===== src/rtl/ysyx_mul_pkg.sv =====
// Shared types for the ysyx_mul iterative multiplier: FSM state encoding
// and the default operand width.
package ysyx_mul_pkg;

  localparam int MUL_DEFAULT_WIDTH = 64;

  typedef enum logic [1:0] {
    MUL_IDLE = 2'd0,
    MUL_BUSY = 2'd1,
    MUL_DONE = 2'd2
  } mul_state_e;

endpackage


===== src/rtl/ysyx_mul.sv =====
// Radix-2 shift-add multiplier: one partial product per cycle over WIDTH
// iterations, returning the low WIDTH bits of A*B with a one-cycle done pulse.
module ysyx_mul
  import ysyx_mul_pkg::*;
#(
  parameter int WIDTH = MUL_DEFAULT_WIDTH
) (
  input  logic             clk,
  input  logic             rst,
  input  logic             mul_valid,
  input  logic             flush,
  input  logic [WIDTH-1:0] multiplicand,
  input  logic [WIDTH-1:0] multiplier,
  output logic             mul_ready,
  output logic             out_valid,
  output logic [WIDTH-1:0] result,
  output mul_state_e       dbg_state
);

  // Handshake: a request is taken on a rising edge where mul_valid and
  // mul_ready are both high and flush is low; operands are sampled only then.
  // out_valid is a single-cycle pulse with result stable from that cycle on.

  localparam int CNT_W = $clog2(WIDTH);
  localparam logic [CNT_W-1:0] CNT_LAST = CNT_W'(WIDTH - 1);

  mul_state_e       state_q;
  logic             mul_ready_q;
  logic             out_valid_q;
  logic [WIDTH-1:0] result_q;
  logic [WIDTH-1:0] mcand_q;
  logic [WIDTH-1:0] mplier_q;
  logic [WIDTH-1:0] acc_q;
  logic [WIDTH-1:0] acc_d;
  logic [CNT_W-1:0] cnt_q;
  logic [CNT_W-1:0] cnt_d;
  logic             last_iter;

  // Modular add: the carry out of the accumulator is the discarded high half.
  always_comb begin
    acc_d     = mplier_q[0] ? (acc_q + mcand_q) : acc_q;
    cnt_d     = cnt_q + 1'b1;
    last_iter = (cnt_q == CNT_LAST);
  end

  always_ff @(posedge clk) begin
    if (rst) begin
      state_q     <= MUL_IDLE;
      mul_ready_q <= 1'b1;
      out_valid_q <= 1'b0;
      result_q    <= '0;
      mcand_q     <= '0;
      mplier_q    <= '0;
      acc_q       <= '0;
      cnt_q       <= '0;
    end else if (flush) begin
      // Abort wins over a new request and over the completing edge.
      state_q     <= MUL_IDLE;
      mul_ready_q <= 1'b1;
      out_valid_q <= 1'b0;
      mcand_q     <= '0;
      mplier_q    <= '0;
      acc_q       <= '0;
      cnt_q       <= '0;
    end else begin
      case (state_q)
        MUL_IDLE: begin
          out_valid_q <= 1'b0;
          if (mul_valid) begin
            mcand_q     <= multiplicand;
            mplier_q    <= multiplier;
            acc_q       <= '0;
            cnt_q       <= '0;
            mul_ready_q <= 1'b0;
            state_q     <= MUL_BUSY;
          end
        end
        MUL_BUSY: begin
          acc_q    <= acc_d;
          mcand_q  <= mcand_q << 1;
          mplier_q <= mplier_q >> 1;
          cnt_q    <= cnt_d;
          if (last_iter) begin
            result_q    <= acc_d;
            out_valid_q <= 1'b1;
            state_q     <= MUL_DONE;
          end
        end
        MUL_DONE: begin
          out_valid_q <= 1'b0;
          mul_ready_q <= 1'b1;
          state_q     <= MUL_IDLE;
        end
        default: begin
          out_valid_q <= 1'b0;
          mul_ready_q <= 1'b1;
          state_q     <= MUL_IDLE;
        end
      endcase
    end
  end

  assign mul_ready = mul_ready_q;
  assign out_valid = out_valid_q;
  assign result    = result_q;
  assign dbg_state = state_q;

endmodule


===== config.mk =====
export PLATFORM = ihp-sg13g2
export DESIGN_NAME = ysyx_mul
export DESIGN_NICKNAME = d
export VERILOG_FILES = /design/src/rtl/ysyx_mul_pkg.sv /design/src/rtl/ysyx_mul.sv
export SDC_FILE = /design/constraint.sdc
export NUM_CORES = 1
export LEC_CHECK = 0
export BUFFER_PORTS_ARGS = -buffer_cell sg13g2_buf_2
export CAP_MARGIN = 20
export CORE_MARGIN = 30
export CORE_UTILIZATION = 35
export DETAILED_ROUTE_END_ITERATION = 16
export SLEW_MARGIN = 20
export SYNTH_ARGS = -nofsm -noshare
export SYNTH_HDL_FRONTEND = slang
export SYNTH_SLANG_ARGS = --single-unit

===== constraint.sdc =====
create_clock -name clk -period 3.5 [get_ports clk]
set_input_delay 0.35 -clock clk [delete_from_list [all_inputs] [get_ports clk]]
set_output_delay 0.35 -clock clk [all_outputs]
set_load 0.05 [all_outputs]

-- Yosys cells after proc, flatten, opt, wreduce, memory -nomap -nowiden
Cells that the tools add are included.
- multiplexer cells: 14
- add/subtract/negate cells: 2
- reduce and logical (&&, ||, !) cells: 8
- equality and inequality tests: 4
- bitwise logic cells: 2
- operators by type and width (kind ; count):
    $pmux 64 s2 ; 3
    $mux 64 ; 4
    $add 64x64->64 ; 1
    $pmux 6 s2 ; 1
    $add 6x1->6 const B ; 1
    $eq 6x6->1 const B ; 1
    $mux 6 ; 1
    $reduce_and 2->1 ; 3
    $mux 2 ; 2
    $ne 2x2->1 const B ; 2
    $pmux 2 s2 ; 1
    $reduce_and 3->1 ; 1
    $reduce_or 3->1 ; 1
    $eq 2x1->1 const B ; 1
    $logic_not 2->1 ; 1
    $not 1->1 ; 2
    $pmux 1 s2 ; 1
    $reduce_bool 2->1 ; 1
    $reduce_or 2->1 ; 1
    $mux 1 ; 1
- logic and storage cells: 38
- flip-flop bits (word level): 266
- input bits: 132

-- Longest topological paths before layout
Gate-level depths: netlist of the first run.
- depth in word-level cells: 3
- depth in mapped cells: 19
- gate-level depth less buffers: 13

-- Least setup slack after synthesis of the first run
OpenSTA, ideal clock, no wires.
- path kind: reg-to-reg
- start: register mcand_q[0]
- end: register acc_q[52]
- cell stages (with the launch flop): 20
- required time: 3.381 ns
- data arrival time: 1.970 ns
- slack: 1.411 ns
- path through: dfrbpq_1 -> buf_8 -> nand2_2 -> o21ai_1 -> a22oi_1 -> buf_4 -> o21ai_1 -> buf_2 -> a221oi_1 -> buf_4 -> o21ai_1 -> buf_8 -> a21o_1 -> buf_2 -> a21oi_2 -> nor3_2 -> or3_1 -> nand3_1 -> a21o_1 -> a21o_1
- cells in the longest elaborated chain, start to end: 3
- ends and longest elaborated chain (item ; line ; source):
    from (decl) ; ysyx_mul.sv:31 ; logic [WIDTH-1:0] mcand_q;
    from (signal assigned) ; ysyx_mul.sv:70 ; mcand_q <= multiplicand;
    from (signal assigned) ; ysyx_mul.sv:80 ; mcand_q <= mcand_q << 1;
    $add 64x64->64 ; ysyx_mul.sv:41 ; acc_d = mplier_q[0] ? (acc_q + mcand_q) : acc_q;
    $mux 64 ; ysyx_mul.sv:41 ;
    $pmux 64 s2 ; ysyx_mul.sv:66 ; case (state_q)
    to (signal assigned) ; ysyx_mul.sv:54 ; acc_q <= '0;
    to (signal assigned) ; ysyx_mul.sv:63 ; acc_q <= '0;
    to (signal assigned) ; ysyx_mul.sv:72 ; acc_q <= '0;
    to (decl) ; ysyx_mul.sv:33 ; logic [WIDTH-1:0] acc_q;
Every way passes these cells.
A chain may end at the register's enable or synchronous reset.

-- Worst setup path after layout of the first run
- start: register mcand_q[1]
- end: register acc_q[57]
Same word-level chain as after synthesis.

==> results of run 1 <==
## worst min-delay path, delay by kind of cell
family | cells | cell delay, ns
buf+inv | 1 | 0.06
compound gates | 1 | 0.06
simple gates | 1 | 0.04
## per-layer routing
layer	wire length [µm]	track usage, %
Metal4	2042	0.07896
Metal5	60	0
Metal2	38810	17.27
Metal3	34180	11.84
## power by group
part / switching (µW) / internal [µW] / total (µW)
sequential: 36.1 / 4180 / 4220
combinational: 262 / 139 / 401
clock: 1010 / 2080 / 3090
total: 1310 / 6400 / 7710
## cells in the mapped netlist
cell / instances
inv_2: 1
or2_2: 1
nor3_1: 45
nand3_1: 45
dfrbpq_1: 266
nand2_1: 405
and2_1: 33
nand4_1: 28
and4_1: 10
and2_2: 2
nor2b_1: 12
nor4_1: 12
buf_8: 20
buf_4: 16
or3_1: 4
or2_1: 33
a21o_1: 41
a21oi_1: 380
buf_16: 2
nor2b_2: 1
a221oi_1: 29
o21ai_1: 182
a22oi_1: 31
mux2_1: 4
nor2_1: 270
nand2_2: 2
and3_1: 9
buf_2: 45
nor4_2: 4
nand3b_1: 13
xor2_1: 60
or3_2: 1
or4_1: 5
a21oi_2: 7
nor2_2: 3
buf_1: 213
tiehi: 1
nand2b_1: 20
inv_1: 54
nor3_2: 3
xnor2_1: 83
## flip-flops by register name, summed over array words and instances, names as in the netlist
signal     cells
out_valid      1
result        64
acc_q         64
mcand_q       64
cnt_q          6
mplier_q      64
mul_ready      1
dbg_state      2
## worst max path at each step
stage / startpoint / endpoint / cells past startpoint
after detailed placement: mcand_q[1]$_SDFFE_PP0P_ / acc_q[57]$_SDFFE_PP0P_ / 14
after floorplan: mcand_q[0]$_SDFFE_PP0P_ / acc_q[52]$_SDFFE_PP0P_ / 19
final: mcand_q[1]$_SDFFE_PP0P_ / acc_q[57]$_SDFFE_PP0P_ / 14
after global routing: mcand_q[1]$_SDFFE_PP0P_ / acc_q[57]$_SDFFE_PP0P_ / 14
after CTS: mcand_q[1]$_SDFFE_PP0P_ / acc_q[57]$_SDFFE_PP0P_ / 14
after global placement: mcand_q[0]$_SDFFE_PP0P_ / acc_q[52]$_SDFFE_PP0P_ / 14
## cell type report
cell class,instances,area share (%)
multi-input cells,1778,44.12
flip-flops and latches,266,34.92
repair buffers,407,8.902
clock buffers,50,6.077
tie cells,266,5.173
inverters,55,0.8071
## kinds of logic (layout without fill, tap and decap cells)
kind of cell              count (synthesis)  in the layout  share of synthesized area (%)
muxes                                     4              4                         0.2229
DFF                                     266            266                          40.03
other                                     1            266                        0.02229
AOI/OAI and AO/OA                       670            670                          19.90
buffers and inverters                   351            512                          9.369
xor gates and xnor gates                143            143                          6.376
and+or+nand+nor                         961            961                          24.08
## metrics by stage
step / instances / hold slack [ns] / area, µm²
2_1_floorplan: 2661 / 0.2699 / 34480
3_3_place_gp: 2772 / 0.2849 / 35050
3_5_place_dp: 2772 / 0.2856 / 35050
4_1_cts: 2822 / 0.2065 / 37320
5_1_grt: 2822 / 0.2005 / 37320
6_report: 2822 / 0.2599 / 37320
==> results by group, run 1 <==
Floorplanning
  – DIE WIDTH: approximately 360 µm
  – Die Y: 365.0 µm
  – Tapcells: 0
  – Core ar.: approximately 92000 µm²
  – IO Count: 200
  – Die ar.: approximately 130000 µm²
  – Row cnt: 80
  – Initial Util: 35.37%

Finish
  – Share of post-route cells with drive strength above 1: 9.851%
  – # fillers: between 5000 and 6000
  – Area of the multi-input gates: 16470 µm²
  – Commonest non-fill, non-tap cell in the layout: nand2_1
  – Commonest non-fill, non-tap cells in the layout: 405 x nand2_1, 380 x a21oi_1, 270 x nor2_1
  – Post-layout util: about two fifths
  – Final nets: between 2000 and 3000
  – Antenna diodes: 0
  – Layout area overhead: 14.64%
  – Sequential cell area: 13030 µm²

Critical path
  – Worst Path Arrival: 3.07 ns
  – Worst EP required: 3.66 ns
  – R2R setup slack: between 0.5 and 0.6 ns
  – Top fanout value on the critical path: 7
  – WP buf/inv: 1
  – CP top delay family: compound AO/OA/AOI/OAI gates
  – Worst path max stage delay: between 0.4 and 0.5 ns
  – Worst r2r src: mcand_q[1]$_SDFFE_PP0P_
  – Slowest CP cell: a221oi_1
  – CP most frequent cell: o21ai_1
  – Reg2reg path depth: 14
  – Critical Path, Cell by Cell: a22oi_1, o21ai_1, a22oi_1, o21ai_1, a221oi_1, o21ai_1, buf_1, a221oi_1, nand2b_1, a21oi_1, xor2_1, nor2_2, o21ai_1, mux2_1
  – Startpoint Class: register
  – Reg-to-reg critical path endpoint: acc_q[57]$_SDFFE_PP0P_
  – Setup CP Type: reg -> reg
  – Worst Setup End Kind: register

Logic synthesis
  – Synth warn: 1
  – Top cells by area, synth: dfrbpq_1 40%, a21oi_1 11%, nand2_1 9.0%
  – Post-synthesis average cell area: approximately 14 µm²
  – Sequential area share after synthesis: about two fifths
  – Synth area leader: dfrbpq_1
  – Synthesized instance count: between 2000 and 2500
  – Post-Syn Area: ~33000 µm²
  – Synth cell types: between 40 and 50
  – Seq cells post-synth: 266
  – Post-synth top area share: between 40% and 50%

Clocking
  – Cts repair resizes: 0
  – H-tree depth: 3
  – Clock Latency Late Sink: 0.28 ns
  – Cts hold-fix bufs: 0
  – CTS tree: built
  – Setup Buffers After CTS: 0
  – Max clock buf depth: 3
  – Worst-path clk slew: 0.03 ns
  – Clock sinks: between 200 and 300
  – Clk root buf: buf_16
  – Num CTS Buffers: 43

GRT
  – Largest net degree at the start of global routing: 9
  – Total grt overflow: 0
  – First-pass GRT wire length: 113.0 mm
  – GRT Util Overall: a little over 7%
  – Initial antenna violation count: 0
  – Number of global-route vias before repair: about 16000

STA
  – Fin. max-slew vios: 0
  – Max-fanout violation count: 0
  – Clock Skews: roughly 0.0075 ns
  – RSZ-0062 raised after global routing: no
  – Fmax: ~340 MHz
  – Setup_tns: 0 ns
  – Tcrit/Tclk final: between 80% and 90%
  – Final critical-path required period: 2.912 ns
  – Setup-failing EPs final: 0
  – Relative slew margins: between 70% and 80%
  – Worst setup margin: a little under 0.6 ns
  – Fin. Hold Viols: 0
  – Worst Tran Pin Value: 0.5133 ns

Placement
  – Quantity of I/O buffers inserted on ports: between 150 and 200
  – Final Wtd Congestion: 0.5272
  – Dpl hpwl: 61.01 mm
  – Place WS: about 0.66 ns

Status
  – Outcome: completed

Worst hold path
  – HP Class: in -> reg
  – Min-Delay Path Depth: 3
  – Hold wc startpoint: multiplier[63]
  – Hold EP: mplier_q[63]$_SDFFE_PP0P_

Pwr
  – Final Power: a little under 8000 µW
  – Pleak: approximately 3.6 µW
  – VDD IR max: 0.003973 V
  – PD cells: approximately 210 nW/µm²

Routing
  – DR WL/cell: between 20 and 30 µm
  – Avg Vias per Cell: roughly 5.9
  – Routed Wire Length: between 70 and 80 mm
  – Antenna Nets Post-Route: 0
  – Remaining DRCs: 0
  – Drt initial violations: roughly 780
  – Drt pass-1 iters: 4
  – DR vias: between 15000 and 20000

Flow run
  – Max Cap Viol: 0
Power figures use the tool's default switching activity.
==> run 2, diff against run 1 <==
==> constraint.sdc (replaced) <==
create_clock -name clk -period 2.8 [get_ports clk]
set_input_delay 0.28 -clock clk [delete_from_list [all_inputs] [get_ports clk]]
set_output_delay 0.28 -clock clk [all_outputs]
set_load 0.05 [all_outputs]
==> results by group, run 2 (synthesis results as in run 1) <==
GRT
  – Number of global-route vias before repair: 16750 (was 16470)
  – Initial antenna violation count: 0 (unchanged)
  – Largest net degree at the start of global routing: 9 (unchanged)
  – GRT Util Overall: 7.290% (was 7.170%)
  – First-pass GRT wire length: 115.1 mm (was 113.0 mm)
  – Total grt overflow: 0 (unchanged)

Worst hold path
  – Hold wc startpoint: multiplicand[0] (was multiplier[63])
  – Min-Delay Path Depth: 3 (unchanged)
  – HP Class: in -> reg (unchanged)
  – Hold EP: mcand_q[0]$_SDFFE_PP0P_ (was mplier_q[63]$_SDFFE_PP0P_)

Finish
  – Commonest non-fill, non-tap cells in the layout: 405 x nand2_1, 380 x a21oi_1, 270 x nor2_1 (unchanged)
  – Fin cells: 2838 (was 2822)
  – Layout area overhead: 15.08% (was 14.64%)
  – Share of post-route cells with drive strength above 1: 10.04% (was 9.851%)
  – Commonest non-fill, non-tap cell in the layout: nand2_1 (unchanged)
  – Antenna diodes: 0 (unchanged)
  – Final nets: 2965 (was 2949)

Placement
  – Dpl hpwl: 61.24 mm (was 61.01 mm)
  – Placed Instances: 2787 (was 2772)
  – Quantity of I/O buffers inserted on ports: 199 (unchanged)
  – Final Wtd Congestion: 0.5286 (was 0.5272)

STA
  – Final critical-path required period: 2.562 ns (was 2.912 ns)
  – Final Hold Slack: 0.1929 ns (was 0.2599 ns)
  – Setup_tns: 0 ns (unchanged)
  – Fmax: 390.3 MHz (was 343.4 MHz)
  – Relative slew margins: 80.21% (was 79.53%)
  – RSZ-0062 raised after global routing: no (unchanged)
  – Max-fanout violation count: 0 (unchanged)
  – Worst Tran Pin Value: 0.4961 ns (was 0.5133 ns)
  – Clock Skews: 0.009020 ns (was 0.007550 ns)
  – Setup-failing EPs final: 0 (unchanged)
  – Fin. Hold Viols: 0 (unchanged)
  – Fin. max-slew vios: 0 (unchanged)
  – Tcrit/Tclk final: 91.51% (was 83.20%)

Critical path
  – R2R setup slack: 0.24 ns (was 0.59 ns)
  – Worst EP required: 2.94 ns (was 3.66 ns)
  – Setup CP Type: reg -> reg (unchanged)
  – Reg-to-reg critical path endpoint: result[55]$_SDFFE_PP0P_ (was acc_q[57]$_SDFFE_PP0P_)
  – CP Launch Point: mcand_q[1]$_SDFFE_PP0P_ (unchanged)
  – Worst Path Arrival: 2.71 ns (was 3.07 ns)
  – Startpoint Class: register (unchanged)
  – Worst r2r src: mcand_q[1]$_SDFFE_PP0P_ (unchanged)
  – Reg2reg path depth: 12 (was 14)
  – Top fanout value on the critical path: 7 (unchanged)
  – Worst Setup End Kind: register (unchanged)

Pwr
  – Sequential power share: 54.6% (was 54.7%)
  – Clock Power Share: 40.2% (was 40.1%)
  – Final Power: 9656 µW (was 7707 µW)
  – Pleak: 3.553 µW (was 3.568 µW)
  – Comb power frac: 5.2% (about the same)
  – Switching fraction of total power: 17.12% (was 16.95%)
  – Net Switching: 1653 µW (was 1307 µW)
  – VDD IR max: 0.004665 V (was 0.003973 V)
  – Cell Int Power: 8000 µW (was 6397 µW)
  – PD cells: 257.8 nW/µm² (was 206.5 nW/µm²)

Routing
  – DR vias: 16660 (was 16570)
  – Drt pass-1 iters: 5 (was 4)
  – Remaining DRCs: 0 (unchanged)
  – Avg Vias per Cell: 5.872 (was 5.873)
  – Routed Wire Length: 75.60 mm (was 75.10 mm)
  – DR WL/cell: 26.64 µm (was 26.61 µm)
  – Drt initial violations: 982 (was 783)
  – Antenna Nets Post-Route: 0 (unchanged)

Clocking
  – Num CTS Buffers: 43 (unchanged)
  – H-tree depth: 3 (unchanged)
  – Cts hold-fix bufs: 0 (unchanged)
  – CTS tree: built (unchanged)
  – Max clock buf depth: 3 (unchanged)
  – Clock Latency Late Sink: 0.28 ns (about the same)
  – Clk root buf: buf_16 (unchanged)
  – Worst-path clk slew: 0.02 ns (was 0.03 ns)
  – Clock sinks: 266 (unchanged)

Floorplanning
  – Die Y: 365.0 µm (unchanged)
  – Die ar.: 133200 µm² (unchanged)
  – Tapcells: 0 (unchanged)
  – Initial Util: 35.37% (unchanged)
  – IO Count: 200 (unchanged)
  – Row cnt: 80 (unchanged)
  – DIE WIDTH: 365.0 µm (unchanged)
  – Core ar.: 92030 µm² (unchanged)

Flow run
  – Max Cap Viol: 0 (unchanged)

Status
  – Outcome: completed (unchanged)
## run 2: changes by cell type in the layout (fill, tap and decap cells not counted)
cell	delta
buf_1	+10
buf_2	+5
buf_4	+1
nor4_1	-1
nor4_2	+1
## run 2: worst max-delay path, cell delays in order, from the launching register on
cell	delay (ns)
dfrbpq_1	0.24
a22oi_1	0.12
o21ai_1	0.10
a22oi_1	0.24
nor4_2	0.12
o21ai_1	0.37
and4_1	0.34
nor4_1	0.09
nor4_2	0.19
mux2_1	0.15
nand3_1	0.15
xnor2_1	0.21
a21oi_1	0.11
## run 2: metal layers
layer	track usage, %	vias to the layer above	wire, µm
Metal2	17.46	7530	38730
Metal3	12.12	343	34760
Metal5	0	-	8
Metal4	0.08528	5	2105
Metal1	-	8786	-
## run 2: cell type report
type / instances / area, µm²
fillers: 5893 / 54560
multi-input cells: 1778 / 16480
flip-flops and latches: 266 / 13030
repair buffers: 423 / 3455
clock buffers: 50 / 2268
tie cells: 266 / 1931
inverters: 55 / 301.2
## run 2: how the worst max path moves through the flow
stage | depth (start not counted) | to
2_1_floorplan | 19 | acc_q[52]$_SDFFE_PP0P_
3_5_place_dp | 12 | result[55]$_SDFFE_PP0P_
4_1_cts | 12 | result[55]$_SDFFE_PP0P_
6_report | 12 | result[55]$_SDFFE_PP0P_
3_3_place_gp | 12 | result[55]$_SDFFE_PP0P_
5_1_grt | 12 | result[55]$_SDFFE_PP0P_
## run 2: per-stage QoR
step	cell area, µm²	util (%)	setup WS, ns
after floorplan	34480	-	0.7106
after global placement	35170	38.22	0.2829
after detailed placement	35170	38.22	0.2431
after CTS	37440	40.69	0.1831
after global routing	37460	40.71	0.01133
final	37460	40.71	0.2377
## run 2: power groups by stage
stage	Sequential (µW)	Combinational, µW	Clock (µW)
CTS	5270	502	3930
global route	5280	576	4070
detailed placement	5320	499	0
finish	5270	505	3880
global placement	5310	491	0
floorplan	5280	363	0
## run 2: what timing repair did
item	4_1_cts	5_1_grt
resized for setup	0	1
setup endpoints to repair	0	2
setup buffers	0	1
==> run 3, diff against run 2 <==
--- a/config.mk
+++ b/config.mk
@@ -10,6 +10,7 @@
 export CORE_MARGIN = 30
 export CORE_UTILIZATION = 35
 export DETAILED_ROUTE_END_ITERATION = 16
+export MAX_ROUTING_LAYER = Metal4
 export SLEW_MARGIN = 20
 export SYNTH_ARGS = -nofsm -noshare
 export SYNTH_HDL_FRONTEND = slang
==> results by group, run 3 (synthesis results as in run 1) <==
Critical path
  – Worst Setup End Kind: register (unchanged)
  – Startpoint Class: register (unchanged)
  – Setup CP Type: reg -> reg (unchanged)
  – R2R setup slack: 0.22 ns (was 0.24 ns)
  – Worst EP required: 2.94 ns (about the same)
  – Reg-to-reg critical path endpoint: result[55]$_SDFFE_PP0P_ (unchanged)
  – Worst r2r src: mcand_q[1]$_SDFFE_PP0P_ (unchanged)
  – Crit path capture: result[55]$_SDFFE_PP0P_ (unchanged)
  – CP Launch Point: mcand_q[1]$_SDFFE_PP0P_ (unchanged)
  – Top fanout value on the critical path: 7 (unchanged)
  – Reg2reg path depth: 12 (unchanged)
  – Worst Path Arrival: 2.72 ns (was 2.71 ns)

Routing
  – DR vias: 16630 (was 16660)
  – Drt pass-1 iters: 5 (unchanged)
  – Antenna Nets Post-Route: 0 (unchanged)
  – Avg Vias per Cell: 5.860 (was 5.872)
  – Remaining DRCs: 0 (unchanged)
  – DR WL/cell: 26.61 µm (was 26.64 µm)
  – Drt initial violations: 925 (was 982)
  – Routed Wire Length: 75.53 mm (was 75.60 mm)

Worst hold path
  – HP Class: in -> reg (unchanged)

STA
  – Worst Tran Pin Value: 0.4691 ns (was 0.4961 ns)
  – Tcrit/Tclk final: 92.23% (was 91.51%)
  – Fmax: 387.2 MHz (was 390.3 MHz)
  – Relative slew margins: 81.29% (was 80.21%)
  – Final critical-path required period: 2.583 ns (was 2.562 ns)
  – Clock Skews: 0.008551 ns (was 0.009020 ns)
  – Setup_tns: 0 ns (unchanged)
  – Fin. max-slew vios: 0 (unchanged)
  – Fin. Hold Viols: 0 (unchanged)
  – Max-fanout violation count: 0 (unchanged)
  – Setup-failing EPs final: 0 (unchanged)
  – RSZ-0062 raised after global routing: no (unchanged)

Flow run
  – Max Cap Viol: 0 (unchanged)

Floorplanning
  – IO Count: 200 (unchanged)
  – Core ar.: 92030 µm² (unchanged)
  – Initial Util: 35.37% (unchanged)
  – Die ar.: 133200 µm² (unchanged)
  – DIE WIDTH: 365.0 µm (unchanged)
  – Tapcells: 0 (unchanged)
  – Die Y: 365.0 µm (unchanged)
  – Row cnt: 80 (unchanged)

Placement
  – Dpl hpwl: 61.24 mm (unchanged)
  – Final Wtd Congestion: 0.6583 (was 0.5286)
  – Quantity of I/O buffers inserted on ports: 199 (unchanged)

Clocking
  – Clock Latency Late Sink: 0.27 ns (was 0.28 ns)
  – Worst-path clk slew: 0.02 ns (about the same)
  – Clk root buf: buf_16 (unchanged)
  – Cts hold-fix bufs: 0 (unchanged)
  – CTS tree: built (unchanged)
  – Clock sinks: 266 (unchanged)
  – Max clock buf depth: 3 (unchanged)
  – H-tree depth: 3 (unchanged)
  – Num CTS Buffers: 43 (unchanged)

GRT
  – GRT Util Overall: 10.05% (was 7.290%)
  – Largest net degree at the start of global routing: 9 (unchanged)
  – Initial antenna violation count: 0 (unchanged)
  – Number of global-route vias before repair: 16900 (was 16750)
  – First-pass GRT wire length: 115.3 mm (was 115.1 mm)
  – Total grt overflow: 0 (unchanged)

Finish
  – Commonest non-fill, non-tap cell in the layout: nand2_1 (unchanged)
  – Post-layout util: 40.71% (unchanged)
  – Commonest non-fill, non-tap cells in the layout: 405 x nand2_1, 380 x a21oi_1, 270 x nor2_1 (unchanged)
  – Antenna diodes: 0 (unchanged)
  – Share of post-route cells with drive strength above 1: 10.04% (unchanged)
  – Final nets: 2965 (unchanged)
  – Layout area overhead: 15.08% (unchanged)

Status
  – Outcome: completed (unchanged)

Pwr
  – PD cells: 257.7 nW/µm² (was 257.8 nW/µm²)
  – Pleak: 3.553 µW (unchanged)
  – VDD IR max: 0.004674 V (was 0.004665 V)
run 3: worst min-delay path by stage:
stage,slack [ns],cells after the start,start,endpoint
2_1_floorplan,0.27,2,cnt_q[5]$_SDFFE_PP0P_,cnt_q[5]$_SDFFE_PP0P_
3_3_place_gp,0.28,2,result[5]$_SDFFE_PP0P_,result[5]$_SDFFE_PP0P_
3_5_place_dp,0.29,2,out_valid$_SDFFE_PP0P_,out_valid$_SDFFE_PP0P_
4_1_cts,0.13,3,multiplicand[0],mcand_q[0]$_SDFFE_PP0P_
5_1_grt,0.15,3,multiplier[63],mplier_q[63]$_SDFFE_PP0P_
6_report,0.19,3,multiplicand[0],mcand_q[0]$_SDFFE_PP0P_
run 3: critical path, stage by stage, from the launching register on:
cell and delay [ns]:
dfrbpq_1 0.24, a22oi_1 0.12, o21ai_1 0.10, a22oi_1 0.24
nor4_2 0.12, o21ai_1 0.38, and4_1 0.34, nor4_1 0.09
nor4_2 0.19, mux2_1 0.15, nand3_1 0.15, xnor2_1 0.21
a21oi_1 0.11
run 3: repair_timing:
action,in CTS,in global routing
setup buffers,0,1
setup endpoints to repair,0,2
gates resized for setup,0,1
run 3: power by group:
group	internal (µW)	total [µW]	switching, µW
logic	176	504	328
clock network	2600	3870	1280
registers	5230	5270	46.6
run 3: area by class of cell:
class	instances	area, µm²
Fill cell	5893	54560
Multi-Input combinational cell	1778	16480
Sequential cell	266	13030
Timing Repair Buffer	423	3455
Clock buffer	50	2268
Tie cell	266	1931
Inverter	55	301.2
run 3: through the flow:
| stage | total power (µW) | cells | worst slack, ns | cell area, µm² | hold WS (ns) |
|---|---|---|---|---|---|
| after global routing | 9926 | 2838 | 0.01141 | 37460 | 0.1453 |
| after detailed placement | 5815 | 2787 | 0.2431 | 35170 | 0.2889 |
| after global placement | 5804 | 2787 | 0.2829 | 35170 | 0.2802 |
| after floorplan | 5645 | 2661 | 0.7106 | 34480 | 0.2699 |
| after CTS | 9704 | 2837 | 0.1831 | 37440 | 0.1305 |
| final | 9654 | 2838 | 0.2175 | 37460 | 0.1940 |
run 3: routing by layer:
metal | vias to the layer above | wire length [µm] | GRT usage [%]
Metal1 | 8793 | - | -
Metal2 | 7464 | 38540 | 17.44
Metal3 | 373 | 34770 | 12.12
Metal4 | 0 | 2223 | 0.07896
Metal5 | - | 0 | -
